==> config.mk <==
export PLATFORM = asap7
export DESIGN_NAME = sequence_game_ctrl
export DESIGN_NICKNAME = d
export VERILOG_FILES = /design/src/rtl/sequence_game_ctrl.sv
export SDC_FILE = /design/constraint.sdc
export NUM_CORES = 1
export LEC_CHECK = 0
export BUFFER_PORTS_ARGS = -buffer_cell BUFx2_ASAP7_75t_R
export CAP_MARGIN = 25
export CORE_MARGIN = 1.5
export CORE_UTILIZATION = 58
export CORNER = WC
export CTS_CLUSTER_DIAMETER = 20
export CTS_CLUSTER_SIZE = 30
export DETAILED_ROUTE_END_ITERATION = 7
export MAX_ROUTING_LAYER = M5
export PLACE_DENSITY = 0.84
export SLEW_MARGIN = 10
export SYNTH_ARGS = -nofsm -noshare
export SYNTH_HDL_FRONTEND = slang
export SYNTH_SLANG_ARGS = --single-unit
==> constraint.sdc <==
# times in ps, capacitances in fF
create_clock -name clk -period 1850 [get_ports clk]
set_input_delay 185 -clock clk [delete_from_list [all_inputs] [get_ports clk]]
set_output_delay 185 -clock clk [all_outputs]
set_load 2 [all_outputs]
==> src/rtl/sequence_game_ctrl.sv <==
// Memory-game sequencer: freezes the LFSR to capture a code each round, plays the stored sequence
// on the LEDs, then checks user entries. Define INPUT_TIMEOUT_EN to make an idle WAIT_IN time out to LOSE.
module sequence_game_ctrl #(
    parameter int MAX_LEN        = 16,
    parameter int SHOW_CYCLES    = 25000000,
    parameter int GAP_CYCLES     = 12500000,
    parameter int TIMEOUT_CYCLES = 250000000
) (
    input  logic                         clk,
    input  logic                         reset,
    input  logic                         start,
    input  logic [2:0]                   random_value,
    output logic                         lfsr_stop,
    input  logic                         btn_valid,
    input  logic [2:0]                   btn_code,
    output logic [2:0]                   leds,
    output logic [$clog2(MAX_LEN+1)-1:0] level,
    output logic                         busy,
    output logic                         win,
    output logic                         lose
);
    localparam int LW   = $clog2(MAX_LEN + 1);
    localparam int TM1  = (SHOW_CYCLES > GAP_CYCLES) ? SHOW_CYCLES : GAP_CYCLES;
    localparam int TMAX = (TM1 > TIMEOUT_CYCLES) ? TM1 : TIMEOUT_CYCLES;
    localparam int TW   = $clog2(TMAX + 1);

    typedef enum logic [2:0] {IDLE, APPEND, SHOW_ON, SHOW_OFF, WAIT_IN, WIN, LOSE} state_t;

    state_t        state;
    logic [2:0]    mem [MAX_LEN];
    logic [LW-1:0] idx;
    logic [TW-1:0] timer;
    logic [2:0]    code;
    logic          last;

    // Only the three legal LFSR codes are stored; anything else becomes 001.
    always_comb begin
        code = 3'b001;
        if (random_value == 3'b001 || random_value == 3'b011 || random_value == 3'b111)
            code = random_value;
        last = (idx == level - 1'b1);
    end

    always_ff @(posedge clk) begin
        if (state == APPEND)
            mem[level] <= code;
    end

    always_ff @(posedge clk or posedge reset) begin
        if (reset) begin
            state     <= IDLE;
            level     <= '0;
            idx       <= '0;
            timer     <= '0;
            leds      <= '0;
            lfsr_stop <= 1'b0;
            busy      <= 1'b0;
            win       <= 1'b0;
            lose      <= 1'b0;
        end else begin
            timer <= timer + 1'b1;
            case (state)
                IDLE, WIN, LOSE: begin
                    if (start) begin
                        state     <= APPEND;
                        level     <= '0;
                        timer     <= '0;
                        lfsr_stop <= 1'b1;
                        busy      <= 1'b1;
                        win       <= 1'b0;
                        lose      <= 1'b0;
                    end
                end
                APPEND: begin
                    state     <= SHOW_ON;
                    level     <= level + 1'b1;
                    idx       <= '0;
                    timer     <= '0;
                    lfsr_stop <= 1'b0;
                    // In round one mem[0] is being written on this very edge.
                    leds      <= (level == '0) ? code : mem[0];
                end
                SHOW_ON: begin
                    if (timer == TW'(SHOW_CYCLES - 1)) begin
                        state <= SHOW_OFF;
                        timer <= '0;
                        leds  <= '0;
                    end
                end
                SHOW_OFF: begin
                    if (timer == TW'(GAP_CYCLES - 1)) begin
                        timer <= '0;
                        if (last) begin
                            state <= WAIT_IN;
                            idx   <= '0;
                        end else begin
                            state <= SHOW_ON;
                            idx   <= idx + 1'b1;
                            leds  <= mem[idx + 1'b1];
                        end
                    end
                end
                WAIT_IN: begin
                    if (btn_valid) begin
                        timer <= '0;
                        if (btn_code != mem[idx]) begin
                            state <= LOSE;
                            busy  <= 1'b0;
                            lose  <= 1'b1;
                        end else if (!last) begin
                            idx <= idx + 1'b1;
                        end else if (level == LW'(MAX_LEN)) begin
                            state <= WIN;
                            busy  <= 1'b0;
                            win   <= 1'b1;
                        end else begin
                            state     <= APPEND;
                            lfsr_stop <= 1'b1;
                        end
                    end
`ifdef INPUT_TIMEOUT_EN
                    else if (timer == TW'(TIMEOUT_CYCLES - 1)) begin
                        state <= LOSE;
                        timer <= '0;
                        busy  <= 1'b0;
                        lose  <= 1'b1;
                    end
`endif
                end
                default: begin
                    state <= IDLE;
                    busy  <= 1'b0;
                end
            endcase
        end
    end
endmodule

# ---- Word level (Yosys, flattened, before mapping)
# Memories as Yosys holds them, arrays and structs flattened.
# Index checks and enable logic that the tools add are counted.
dict set report word_totals {
  ff_bits 48
  ramBits 48
  in_bits 10
  output_inout_bits 12
  elab_cells 111
  mem_count 1
}
# name words word_bits rd rd_clocked_by_memory_dff wr line
set mem_list {}
lappend mem_list {mem 16 3 3 0 1 30} ;# logic [2:0] mem [MAX_LEN];
dict set report classes {
  addsub 4
  n_eq_ne 27
  muxes 50
  n_bitwise 1
  n_reduce_logical 19
}
# op n
set ops {}
lappend ops {{one-hot mux 28 bit (5 select lines)} 1}
lappend ops {{2-to-1 mux 28 bit} 4}
lappend ops {{2-to-1 mux 3 bit} 13}
lappend ops {{2-to-1 mux 5 bit} 6}
lappend ops {{adder 28 x 1 -> 28 bit (second input constant)} 1}
lappend ops {{equality test 28 x 24 -> 1 bit (second input constant)} 1}
lappend ops {{equality test 28 x 25 -> 1 bit (second input constant)} 1}
lappend ops {{inequality test 2 bit (second input constant)} 11}
lappend ops {{2-to-1 mux 1 bit} 18}
lappend ops {{one-hot mux 3 bit (5 select lines)} 1}
lappend ops {{one-hot mux 5 bit (3 select lines)} 1}
lappend ops {{AND reduction 5 bit} 3}
lappend ops {{equality test 3 bit (second input constant)} 4}
lappend ops {{AND reduction 6 bit} 2}
lappend ops {{adder 5 x 1 -> 5 bit (second input constant)} 2}
lappend ops {{one-hot mux 5 bit (2 select lines)} 1}
lappend ops {{equality test 3 x 2 -> 1 bit (second input constant)} 3}
lappend ops {{one-hot mux 3 bit (3 select lines)} 1}
lappend ops {{nonzero test 3 bit} 3}
lappend ops {{AND reduction 4 bit} 2}
lappend ops {{equality test 3 x 1 -> 1 bit (second input constant)} 2}
lappend ops {{inequality test 3 bit (second input constant)} 2}
lappend ops {{one-hot mux 1 bit (3 select lines)} 2}
lappend ops {{OR reduction 3 bit} 2}
lappend ops {{other kinds (11)} 14}

# ---- Logic depth before layout (Yosys ltp)
# Gate-level depths: netlist of the first run.
dict set report logic_depth {
  depth_word 6
  depth_mapped 11
  depth_no_buf 8
}

# ---- Worst setup path before layout of the first run
# Ideal clock, no wire load.
dict set report synth_path {
  kind {register to register}
  from {reg timer[0]}
  to {reg timer[27]}
  setup_time_ps 33.9
  arrival_ps 710.8
  required_time_ps 1816.1
  setup_slack_ps 1105.3
  stages_incl_launch_ff 10
  n_path_buf 1
  period_less_slack_ps 744.7
  path_cell_list {DFFASRHQNx1 OR5x1 BUFx2 OR5x1 OR5x1 OR4x1 OR3x1 OR4x1 XOR2x2 AND2x2}
}
dict set report synth_via {
  elab_chain_cells 3
  elab_cells_between_ends 8
  classes_between {1 x add/sub; 2 x eq/ne; 5 x mux}
}
# item line
set synth_lines {}
lappend synth_lines {{start, declared} 32} ;# logic [TW-1:0] timer;
lappend synth_lines {{start signal, assigned} 61} ;# timer <= timer + 1'b1;
lappend synth_lines {{adder 28 x 1 -> 28 bit, or another cell as far along} 61}
lappend synth_lines {{2-to-1 mux 28 bit (on tied branches)} --}
lappend synth_lines {{one-hot mux 28 bit (5 select lines) (*)} 62} ;# case (state)
# Every way passes the cells marked *; elsewhere a longest branch is shown, timed or not.
# A chain may end at the register's enable or synchronous reset.

# ---- Final worst setup path of the first run
# Same ends and word-level chain as after synthesis.

==> results of run 1 <==
==> layer usage <==
| metal | vias to the layer above | share of wire | GRT usage |
|---|---|---|---|
| M7 | - | 0 | - |
| M6 | 0 | 0 | - |
| M5 | 0 | 0.012 | 0.01708 |
| M4 | 14 | 0.12 | 0.02706 |
| M3 | 298 | 0.46 | 0.1454 |
| M2 | 2718 | 0.40 | 0.2094 |
| M1 | 1962 | - | - |
==> worst max-delay path, delay by kind of cell, from the launching register on <==
family / cells / cell delay [ps]
XOR/XNOR: 1 / 54
flip-flops: 1 / 121
AND/OR/NAND/NOR: 7 / 573
==> registers in the layout, summed over array words and instances, names as in the netlist <==
| signal | flops |
|---|---|
| busy | 1 |
| idx | 5 |
| leds | 3 |
| level | 5 |
| lfsr_stop | 1 |
| lose | 1 |
| mem | 32 |
| state | 3 |
| timer | 28 |
| win | 1 |
==> per-stage QoR <==
step	instances	utilization	hold slack (ps)
global placement	674	0.6324	77.43
floorplan	600	-	75.52
CTS	690	0.6463	82.23
finish	690	0.6463	81.97
detailed placement	674	0.6324	80.00
global route	690	0.6463	83.70
==> layout make-up <==
class,count,area [sq um]
clock buffers,14,1.516
tie cells,48,2.100
well taps,80,2.333
clock inverters,2,0.1458
repair buffers,25,1.823
flip-flops and latches,80,27.53
multi-input cells,401,40.07
fillers,621,42.28
inverters,40,1.764
==> cells by family (layout without fill, tap and decap cells) <==
kind of cell,after synthesis,after routing
compound gates,148,148
xor+xnor,15,15
fa+ha+maj,2,2
buf+inv,71,81
flops,80,80
other cells,1,48
simple gates,236,236
==> cell usage in the layout, fill, tap and decap left out, drive strengths merged, types with 2 or more instances in the layout <==
cell | Yosys | final
XOR2 | 5 | 5
AO22 | 10 | 10
OA21 | 27 | 27
OR3 | 24 | 24
OR2 | 13 | 13
AND2 | 46 | 46
XNOR2 | 10 | 10
AND5 | 2 | 2
DFFHQN | 32 | 32
BUF | 31 | 39
DFFASRHQN | 48 | 48
AND4 | 8 | 8
OAI21 | 14 | 14
MAJ | 2 | 2
NAND2 | 59 | 59
AND3 | 41 | 41
OA211 | 11 | 11
AO21 | 57 | 57
AO32 | 4 | 4
OR5 | 4 | 4
AO221 | 4 | 4
OR4 | 8 | 8
NOR2 | 29 | 29
AOI21 | 9 | 9
TIEHI | 1 | 48
AOI211 | 7 | 7
INV | 40 | 42
==> cells in the mapped netlist, types with 7 or more instances <==
cell         instances  area, sq um
AO22x1              10        1.312
DFFASRHQNx1         48        18.20
OR4x1                8       0.8165
OR2x2               13        1.137
AND4x1               8       0.8165
NAND2x1             59        5.161
XNOR2x2             10        1.604
OA211x2             11        1.283
AOI211x1             7        1.225
NOR2x1              29        2.537
BUFx2               31        2.260
AO21x1              57        4.986
INVx1               40        1.750
AOI21x1              9        1.050
AND3x1              41        3.587
AND2x2              46        4.024
DFFHQNx1            32        9.331
OAI21x1             14        1.633
OR3x1               24        2.100
OA21x2              27        2.756
==> power groups by stage <==
| stage | clock (mW) | combinational (mW) | sequential, mW |
|---|---|---|---|
| detailed placement | 0 | 0.0801 | 0.0532 |
| global placement | 0 | 0.0793 | 0.0531 |
| CTS | 0.0250 | 0.0803 | 0.0520 |
| finish | 0.0247 | 0.0807 | 0.0522 |
| floorplan | 0 | 0.0778 | 0.0488 |
| global route | 0.0262 | 0.0847 | 0.0527 |
==> worst paths after layout <==
kind	from	slack, ps	end	depth (start not counted)
max	timer[0]	1071	timer[27]	8
min	mem[5][1]	82	mem[5][1]	1
max reg2reg	timer[0]	1071	timer[27]	8
min reg2reg	mem[5][1]	82	mem[5][1]	1
max in group asynchronous	reset	1557	lfsr_stop	3
min in group asynchronous	reset	113	timer[4]	2
==> results.sh, run 1 <==
export IMPL_num_nets_final=615
export IMPL_wl_m2_um=515
export IMPL_place_congestion=0.6084
export IMPL_synthArstFlopShare=0.6000
export IMPL_dieArea_sq_um=199.2
export IMPL_syn_inst=553
export IMPL_grt_pass1_wl_mm=2.124
export IMPL_syn2layout_area_growth_pct=7.855
export IMPL_synthAdderAreaFrac=0.003663
export IMPL_swShare=0.3978
export IMPL_ir_drop_uv=1367
export IMPL_drtIter0Drc=212
export IMPL_maxSlewHeadroom=0.2775
export IMPL_path_common_cell="OR5x1"
export IMPL_viasPerCell=7.235
export IMPL_fin_crit_ps=779.4
export IMPL_critPathLaunchType="register"
export IMPL_cts_setup_buffers=0
export IMPL_max_cap_violations=0
export IMPL_drt_pass1_iterations=4
export IMPL_ant_nets=0
export IMPL_vias=4992
export IMPL_finalHoldViolations=0
export IMPL_p_leak_nw=855.6
export IMPL_grt_overflow_total=0
export IMPL_status="complete, no violations"
export IMPL_power_share_clock=0.157
export IMPL_avgSynthCellArea_sq_um=0.1296
export IMPL_n_antenna_cell=0
export IMPL_m3WireLength_um=593
export IMPL_synth_comb_area_leader="simple AND/OR/NAND/NOR gates"
export IMPL_clkLatencyLatePin_ps=94
export IMPL_p_per_area_nw_per_um2=2039
export IMPL_cts_repair_resized=0
export IMPL_power_frac_comb=0.512
export IMPL_ctsRootBufferMaster="BUFx4"
export IMPL_crit_fanout=7
export IMPL_hold_buffers=0
export IMPL_period_share=0.4213
export IMPL_intPower_mw=0.09401
export IMPL_p_switching_mw=0.06266
export IMPL_seq_power_share=0.331
export IMPL_wl_mm=1.278
export IMPL_grt_pass1_vias=4505
export IMPL_required_ps=1914
export IMPL_cp_slowest_stage_delay_ps=121
export IMPL_place_hpwl_um=946.2
export IMPL_grt_max_degree=31
export IMPL_rsz0062_at_grt="no"
export IMPL_fp_coreArea_sq_um=119.6
export IMPL_clkTransAtPathRegs_ps=36
export IMPL_port_buffers=21
export IMPL_grt_use_total=0.1056
export IMPL_drc=0
export IMPL_slew_viol_final=0
export IMPL_path_cells="OR5x1, OR5x1, OR5x1, OR4x1, OR3x1, OR4x1, XOR2x2, AND2x2"
export IMPL_rows=40
export IMPL_slowest_stage="DFFASRHQNx1"
export IMPL_drive_gt1_frac=0.2607
export IMPL_fin_ws_ps=1071
export IMPL_ys_ff_latch=80
export IMPL_cp_data_arrival_time_ps=843
export IMPL_cp_end_kind="register"
export IMPL_cts_buffers=9
export IMPL_synth_warnings=1
export IMPL_seq_area_frac_synth=0.3842
export IMPL_synth_xor_area_frac=0.03358
export IMPL_routedWlPerCell_um=1.852
export IMPL_fmax_ghz=1.283
export IMPL_stdcell_area_sq_um=77.27
export IMPL_setup_viol=0
export IMPL_synthFlopType="DFFASRHQNx1"
export IMPL_io_pins=22
export IMPL_criticalPathCategory="register to register"
export IMPL_tns_ps=0
export IMPL_clockBufferDepth=2
export IMPL_cts_tree="built"
export IMPL_hp_class="register to register"
export IMPL_synth_cell_types=34
export IMPL_synth_compound_gate_area_share=0.2261
export IMPL_synth_area_sq_um=71.65
export IMPL_yosys_area_share_simple=0.2959
export IMPL_m4_length_um=153
export IMPL_cts_htree_levels=3
export IMPL_place_area_sq_um=75.61
export IMPL_dp_slack_ps=1081
export IMPL_die_h_um=14.11
export IMPL_p_total_mw=0.1575
export IMPL_die_w_um=14.11
export IMPL_cts_sinks=80
export IMPL_worst_pin_slew_ps=231.2
export IMPL_start_util=0.5993
export IMPL_skew_ps=7.162
Power figures use the tool's default switching activity.
==> inputs of run 2 (changes only) <==
clock period = 741 ps   (was 1850 ps; I/O delays follow)
==> run 2 against run 1 <==
  * Die area unchanged
  * Clock power grew to 3.8 times the previous value
  * Cell count increased by 1.2%
  * Critical endpoint unchanged
  * Register-to-register slack worse by 1000 ps
  * Wire length is 5.8% higher
  * Hold slack got worse by 72 ps
==> results.sh, run 2 (synthesis gave the netlist of run 1 again) <==
export IMPL_status="complete, no violations"
export IMPL_viasPerCell=7.301
export IMPL_place_hpwl_mm=1.006
export IMPL_skew_ps=6.952
export IMPL_ant_nets=0
export IMPL_fmax_ghz=1.450
export IMPL_cp_end_kind="register"
export IMPL_drt_pass1_iterations=4
export IMPL_grt_pass1_vias=4612
export IMPL_path_common_cell="OR5x1"
export IMPL_cp_data_arrival_time_ps=756
export IMPL_finalHoldViolations=0
export IMPL_cts_setup_buffers=0
export IMPL_tns_ps=0
export IMPL_max_cap_violations=0
export IMPL_path_cells="OR5x1, OR5x1, OR5x1, OR4x1, OR3x1, OR4x1, XOR2x2, AND2x2"
export IMPL_num_nets_final=623
export IMPL_drc=0
export IMPL_rows=40
export IMPL_wl_m2_um=532
export IMPL_critPathLaunchType="register"
export IMPL_place_congestion=0.6180
export IMPL_routedWlPerCell_um=1.937
export IMPL_hold_buffers=0
export IMPL_reg_top3="mem (32), timer (28)"
export IMPL_largest_register="mem"
export IMPL_period_share=0.9304
export IMPL_setup_viol=0
export IMPL_cts_htree_levels=3
export IMPL_clkTransAtPathRegs_ps=36
export IMPL_n_antenna_cell=0
export IMPL_highest_layer="M5"
export IMPL_syn2layout_area_growth_pct=10.18
export IMPL_rsz0062_at_grt="no"
export IMPL_regToRegStartpoint="timer[0]"
export IMPL_p_per_area_nw_per_um2=5400
export IMPL_fin_hold_ws_ps=9.533
export IMPL_start_util=0.5993
export IMPL_wl_mm=1.352
export IMPL_grt_overflow_total=0
export IMPL_drive_gt1_frac=0.2702
export IMPL_crit_fanout=5
export IMPL_cp_top_family="simple AND/OR/NAND/NOR gates"
export IMPL_dieArea_sq_um=199.2
export IMPL_cts_repair_resized=0
export IMPL_hp_class="primary input to asynchronous set/reset pin"
export IMPL_crit_start="timer[0]"
export IMPL_drtIter0Drc=158
export IMPL_slew_viol_final=0
export IMPL_io_pins=22
export IMPL_criticalPathCategory="register to register"
export IMPL_cp_slowest_stage_delay_ps=121
export IMPL_place_area_sq_um=76.20
export IMPL_slowest_stage="DFFASRHQNx1"
export IMPL_layout_common_cells="59 x NAND2x1, 57 x AO21x1, 48 x DFFASRHQNx1, 48 x TIEHIx1, 46 x AND2x2"
export IMPL_ctsRootBufferMaster="BUFx4"
export IMPL_grt_max_degree=30
export IMPL_grt_use_total=0.1092
export IMPL_largest_reg_flops=32
export IMPL_ir_drop_uv=3561
export IMPL_m3WireLength_um=660
export IMPL_clockBufferDepth=2
export IMPL_path_buf_inv=0
export IMPL_fp_coreArea_sq_um=119.6
export IMPL_vias=5096
export IMPL_grt_pass1_wl_mm=2.199
export IMPL_clkLatencyLatePin_ps=95
export IMPL_final_common_cell="NAND2x1"
export IMPL_stdcell_area_sq_um=78.94
export IMPL_die_w_um=14.11
export IMPL_worst_pin_slew_ps=206.8
export IMPL_required_ps=808
export IMPL_p_leak_nw=893.2
export IMPL_maxSlewHeadroom=0.3536
export IMPL_cts_buffers=9
export IMPL_cts_tree="built"
export IMPL_cts_sinks=80
export IMPL_die_h_um=14.11
export IMPL_port_buffers=21
export IMPL_fin_crit_ps=689.5
export IMPL_p_total_mw=0.4263
export IMPL_m4_length_um=142
==> run 2: changes by cell type in the layout (fill, tap and decap cells not counted), sizes merged <==
| cell | previous run | this run |
|---|---|---|
| BUF | 39 | 48 |
| INV | 42 | 41 |
==> run 2: cell type report <==
cell class                      count  area, sq um
Clock inverter                      1      0.07290
Timing Repair Buffer               33        2.406
Clock buffer                       15        2.668
Inverter                           40        1.764
Tap cell                           80        2.333
Multi-Input combinational cell    401        40.07
Tie cell                           48        2.100
Sequential cell                    80        27.53
Fill cell                         618        40.62
==> run 2: worst paths after layout <==
kind | cells past startpoint | to | slack (ps)
setup / recovery | 8 | timer[27] | 52
hold / removal | 2 | timer[3] | 10
setup reg to reg | 8 | timer[27] | 52
hold reg to reg | 1 | mem[5][1] | 80
max in group asynchronous | 3 | lfsr_stop | 558
min in group clk | 4 | mem[5][1] | 74
==> run 2: report_power, final <==
group | total (mW) | switching (mW) | internal (mW)
Combinational | 0.207 | 0.108 | 0.0989
Clock | 0.0929 | 0.0350 | 0.0579
Sequential | 0.126 | 0.0177 | 0.108
==> run 2: per-layer routing <==
layer	vias to the layer above	track usage
M1	1978	-
M2	2788	0.2105
M3	307	0.1597
M4	23	0.02325
M5	0	0.01646
M6	0	-
M7	-	-
==> run 2: through the flow <==
step                      instances  setup WS, ps  utilization
final                           698         51.54       0.6602
after global routing            698         35.95       0.6602
after CTS                       698         52.99       0.6602
after detailed placement        682         58.13       0.6373
after global placement          682         69.25       0.6373
after floorplan                 600         2.590            -
==> run 2: worst reg2reg max path, delay by kind of cell, from the launching register on <==
kind	cells	stage delay [ps]
flip-flops	1	121
XOR/XNOR	1	54
AND/OR/NAND/NOR	7	489
==> inputs of run 3 (changes only) <==
ABC_AREA = 1   (was unset)
==> run 3 against run 2 <==
  * Synthesized area is 10% higher
  * Fmax is 8.2% higher
  * Clock-buffer cell count is 3 lower
  * Total power is 3.0% higher
  * Combinational power is 20% higher
  * Die area is 8.0% higher
  * Via count is 10% higher
==> results.sh, run 3 <==
export IMPL_synth_cell_types=37
export IMPL_fin_crit_ps=637.0
export IMPL_seq_area_frac_synth=0.3485
export IMPL_viasPerCell=7.002
export IMPL_maxSlewHeadroom=0.2786
export IMPL_ctsRootBufferMaster="BUFx4"
export IMPL_swShare=0.4647
export IMPL_synthTopCellsByCount="91 x NOR2x1, 88 x INVx1, 69 x NAND2x1, 59 x AO21x1, 57 x AND3x1"
export IMPL_final_core_util=0.6482
export IMPL_place_area_sq_um=83.54
export IMPL_start_util=0.5999
export IMPL_r2r_end="timer[25]"
export IMPL_synth_warnings=1
export IMPL_regToRegStartpoint="state[1]"
export IMPL_largest_register="mem"
export IMPL_power_frac_comb=0.566
export IMPL_n_antenna_cell=0
export IMPL_intPower_mw=0.2341
export IMPL_fin_cells=801
export IMPL_drive_gt1_frac=0.1548
export IMPL_p_switching_mw=0.2040
export IMPL_worst_pin_slew_ps=230.8
export IMPL_drt_pass1_iterations=2
export IMPL_cp_data_arrival_time_ps=699
export IMPL_synthArstFlopShare=0.6000
export IMPL_m3WireLength_um=739
export IMPL_rows=42
export IMPL_crit_fanout=25
export IMPL_routedWlPerCell_um=1.860
export IMPL_critPathLaunchType="register"
export IMPL_yosysTopAreaCell="DFFASRHQNx1"
export IMPL_slew_viol_final=0
export IMPL_dpl_cell_count=786
export IMPL_vias=5609
export IMPL_cts_setup_buffers=0
export IMPL_cts_tree="built"
export IMPL_p_total_mw=0.4390
export IMPL_ant_nets=0
export IMPL_wl_m2_um=574
export IMPL_cts_htree_levels=3
export IMPL_wl_mm=1.490
export IMPL_finalHoldViolations=0
export IMPL_cp_end_kind="register"
export IMPL_grt_use_total=0.1159
export IMPL_clockBufferDepth=2
export IMPL_criticalPathCategory="register to register"
export IMPL_die_h_um=14.67
export IMPL_syn_inst=648
export IMPL_cts_repair_resized=0
export IMPL_die_w_um=14.67
export IMPL_stdcell_area_sq_um=85.34
export IMPL_fin_hold_ws_ps=12.61
export IMPL_tns_ps=0
export IMPL_fmax_ghz=1.570
export IMPL_reg2reg_setup_slack_ps=104
export IMPL_period_share=0.8597
export IMPL_drc=0
export IMPL_synth_area_sq_um=78.98
export IMPL_ys_ff_latch=80
export IMPL_reg2reg_depth=11
export IMPL_drtIter0Drc=119
export IMPL_clkTransAtPathRegs_ps=39
export IMPL_status="complete, no violations"
export IMPL_place_hpwl_mm=1.161
export IMPL_reg_top3="mem (32), timer (28)"
export IMPL_io_pins=22
export IMPL_final_common_cell="NOR2x1"
export IMPL_p_per_area_nw_per_um2=5145
export IMPL_rsz0062_at_grt="no"
export IMPL_layout_common_cells="91 x NOR2x1, 87 x INVx1, 69 x NAND2x1"
export IMPL_synthFlopType="DFFASRHQNx1"
export IMPL_setup_viol=0
export IMPL_dp_slack_ps=127.4
export IMPL_cts_sinks=80
export IMPL_synth_top_area_share=0.2304
export IMPL_place_congestion=0.5940
export IMPL_crit_start="state[1]"
export IMPL_hold_buffers=0
export IMPL_dieArea_sq_um=215.2
export IMPL_port_buffers=21
export IMPL_synthTopCellsByArea="DFFASRHQNx1 23%, DFFHQNx1 12%, NOR2x1 10%"
export IMPL_seq_power_share=0.281
export IMPL_grt_overflow_total=0
export IMPL_hp_class="primary input to asynchronous set/reset pin"
export IMPL_fin_ws_ps=104.0
export IMPL_p_leak_nw=920.6
export IMPL_grt_pass1_vias=5175
export IMPL_required_ps=803
export IMPL_skew_ps=7.049
export IMPL_avgSynthCellArea_sq_um=0.1219
export IMPL_m4_length_um=154
export IMPL_grt_max_degree=29
export IMPL_cts_buffers=9
export IMPL_power_share_clock=0.153
export IMPL_clkLatencyLatePin_ps=95
export IMPL_largest_reg_flops=32
export IMPL_synth_most_common_cell="NOR2x1"
export IMPL_syn2layout_area_growth_pct=8.048
export IMPL_fp_coreArea_sq_um=131.7
export IMPL_max_cap_violations=0
export IMPL_ir_drop_uv=1990
export IMPL_grt_pass1_wl_mm=2.477
export IMPL_num_nets_final=723
## run 3: cell types whose count changed after synthesis, sizes merged, moves of 7 or more
| cell | previous run | this run |
|---|---|---|
| INV | 40 | 97 |
| AND2 | 46 | 23 |
| AND3 | 41 | 58 |
| OAI21 | 14 | 47 |
| AOI21 | 9 | 29 |
| NAND2 | 59 | 73 |
| NAND3 | 1 | 8 |
| OR2 | 13 | 3 |
| OA211 | 11 | 1 |
| XOR2 | 5 | 12 |
| OA21 | 27 | 9 |
| OR3 | 24 | 5 |
| BUF | 31 | 20 |
| NOR2 | 29 | 91 |
## run 3: how the worst max path moves through the flow
stage	to
2_1_floorplan	idx[0]
3_3_place_gp	timer[16]
3_5_place_dp	timer[25]
4_1_cts	timer[25]
5_1_grt	timer[25]
6_report	timer[25]
## run 3: per-layer routing
layer  GRT usage  vias to the layer above  share of wire
M4       0.02372                       16           0.10
M7             -                        -              0
M5       0.01999                        0          0.013
M1             -                     2172              -
M3        0.1790                      336           0.50
M6             -                        0              0
M2        0.2101                     3085           0.39
## run 3: kinds of logic after synthesis
| logic type | after synthesis | synth area share |
|---|---|---|
| and+or+nand+nor | 276 | 0.3234 |
| AOI/OAI and AO/OA | 155 | 0.2079 |
| buffers and inverters | 117 | 0.08067 |
| DFF | 80 | 0.3485 |
| xor gates and xnor gates | 19 | 0.03895 |
| other | 1 | 0.0005538 |
## run 3: critical path, stage by stage, from the launching register on
cell	delay (ps)
DFFASRHQNx1	147
INVx2	41
NAND2x1	30
NOR2x1	33
INVx1	41
AOI21x1	40
INVx1	28
NAND3x1	38
INVx2	30
NAND2x2	70
INVx1	69
NOR2x1	26
## run 3: layout make-up
| class | instances | area, sq um |
|---|---|---|
| sequential | 80 | 27.53 |
| tie | 48 | 2.100 |
| tap | 84 | 2.449 |
| inverter | 97 | 4.447 |
| timing repair buffer | 27 | 1.983 |
| multi-input combinational | 450 | 45.04 |
| fill | 701 | 46.32 |
| clock inverter | 3 | 0.2624 |
| clock buffer | 12 | 1.531 |
## run 3: power groups by stage
stage	Combinational (mW)	Clock, mW	Sequential (mW)
final	0.249	0.0672	0.123
after global routing	0.261	0.0712	0.124
after CTS	0.248	0.0676	0.123
after detailed placement	0.248	0	0.126
after global placement	0.244	0	0.125
after floorplan	0.232	0	0.122
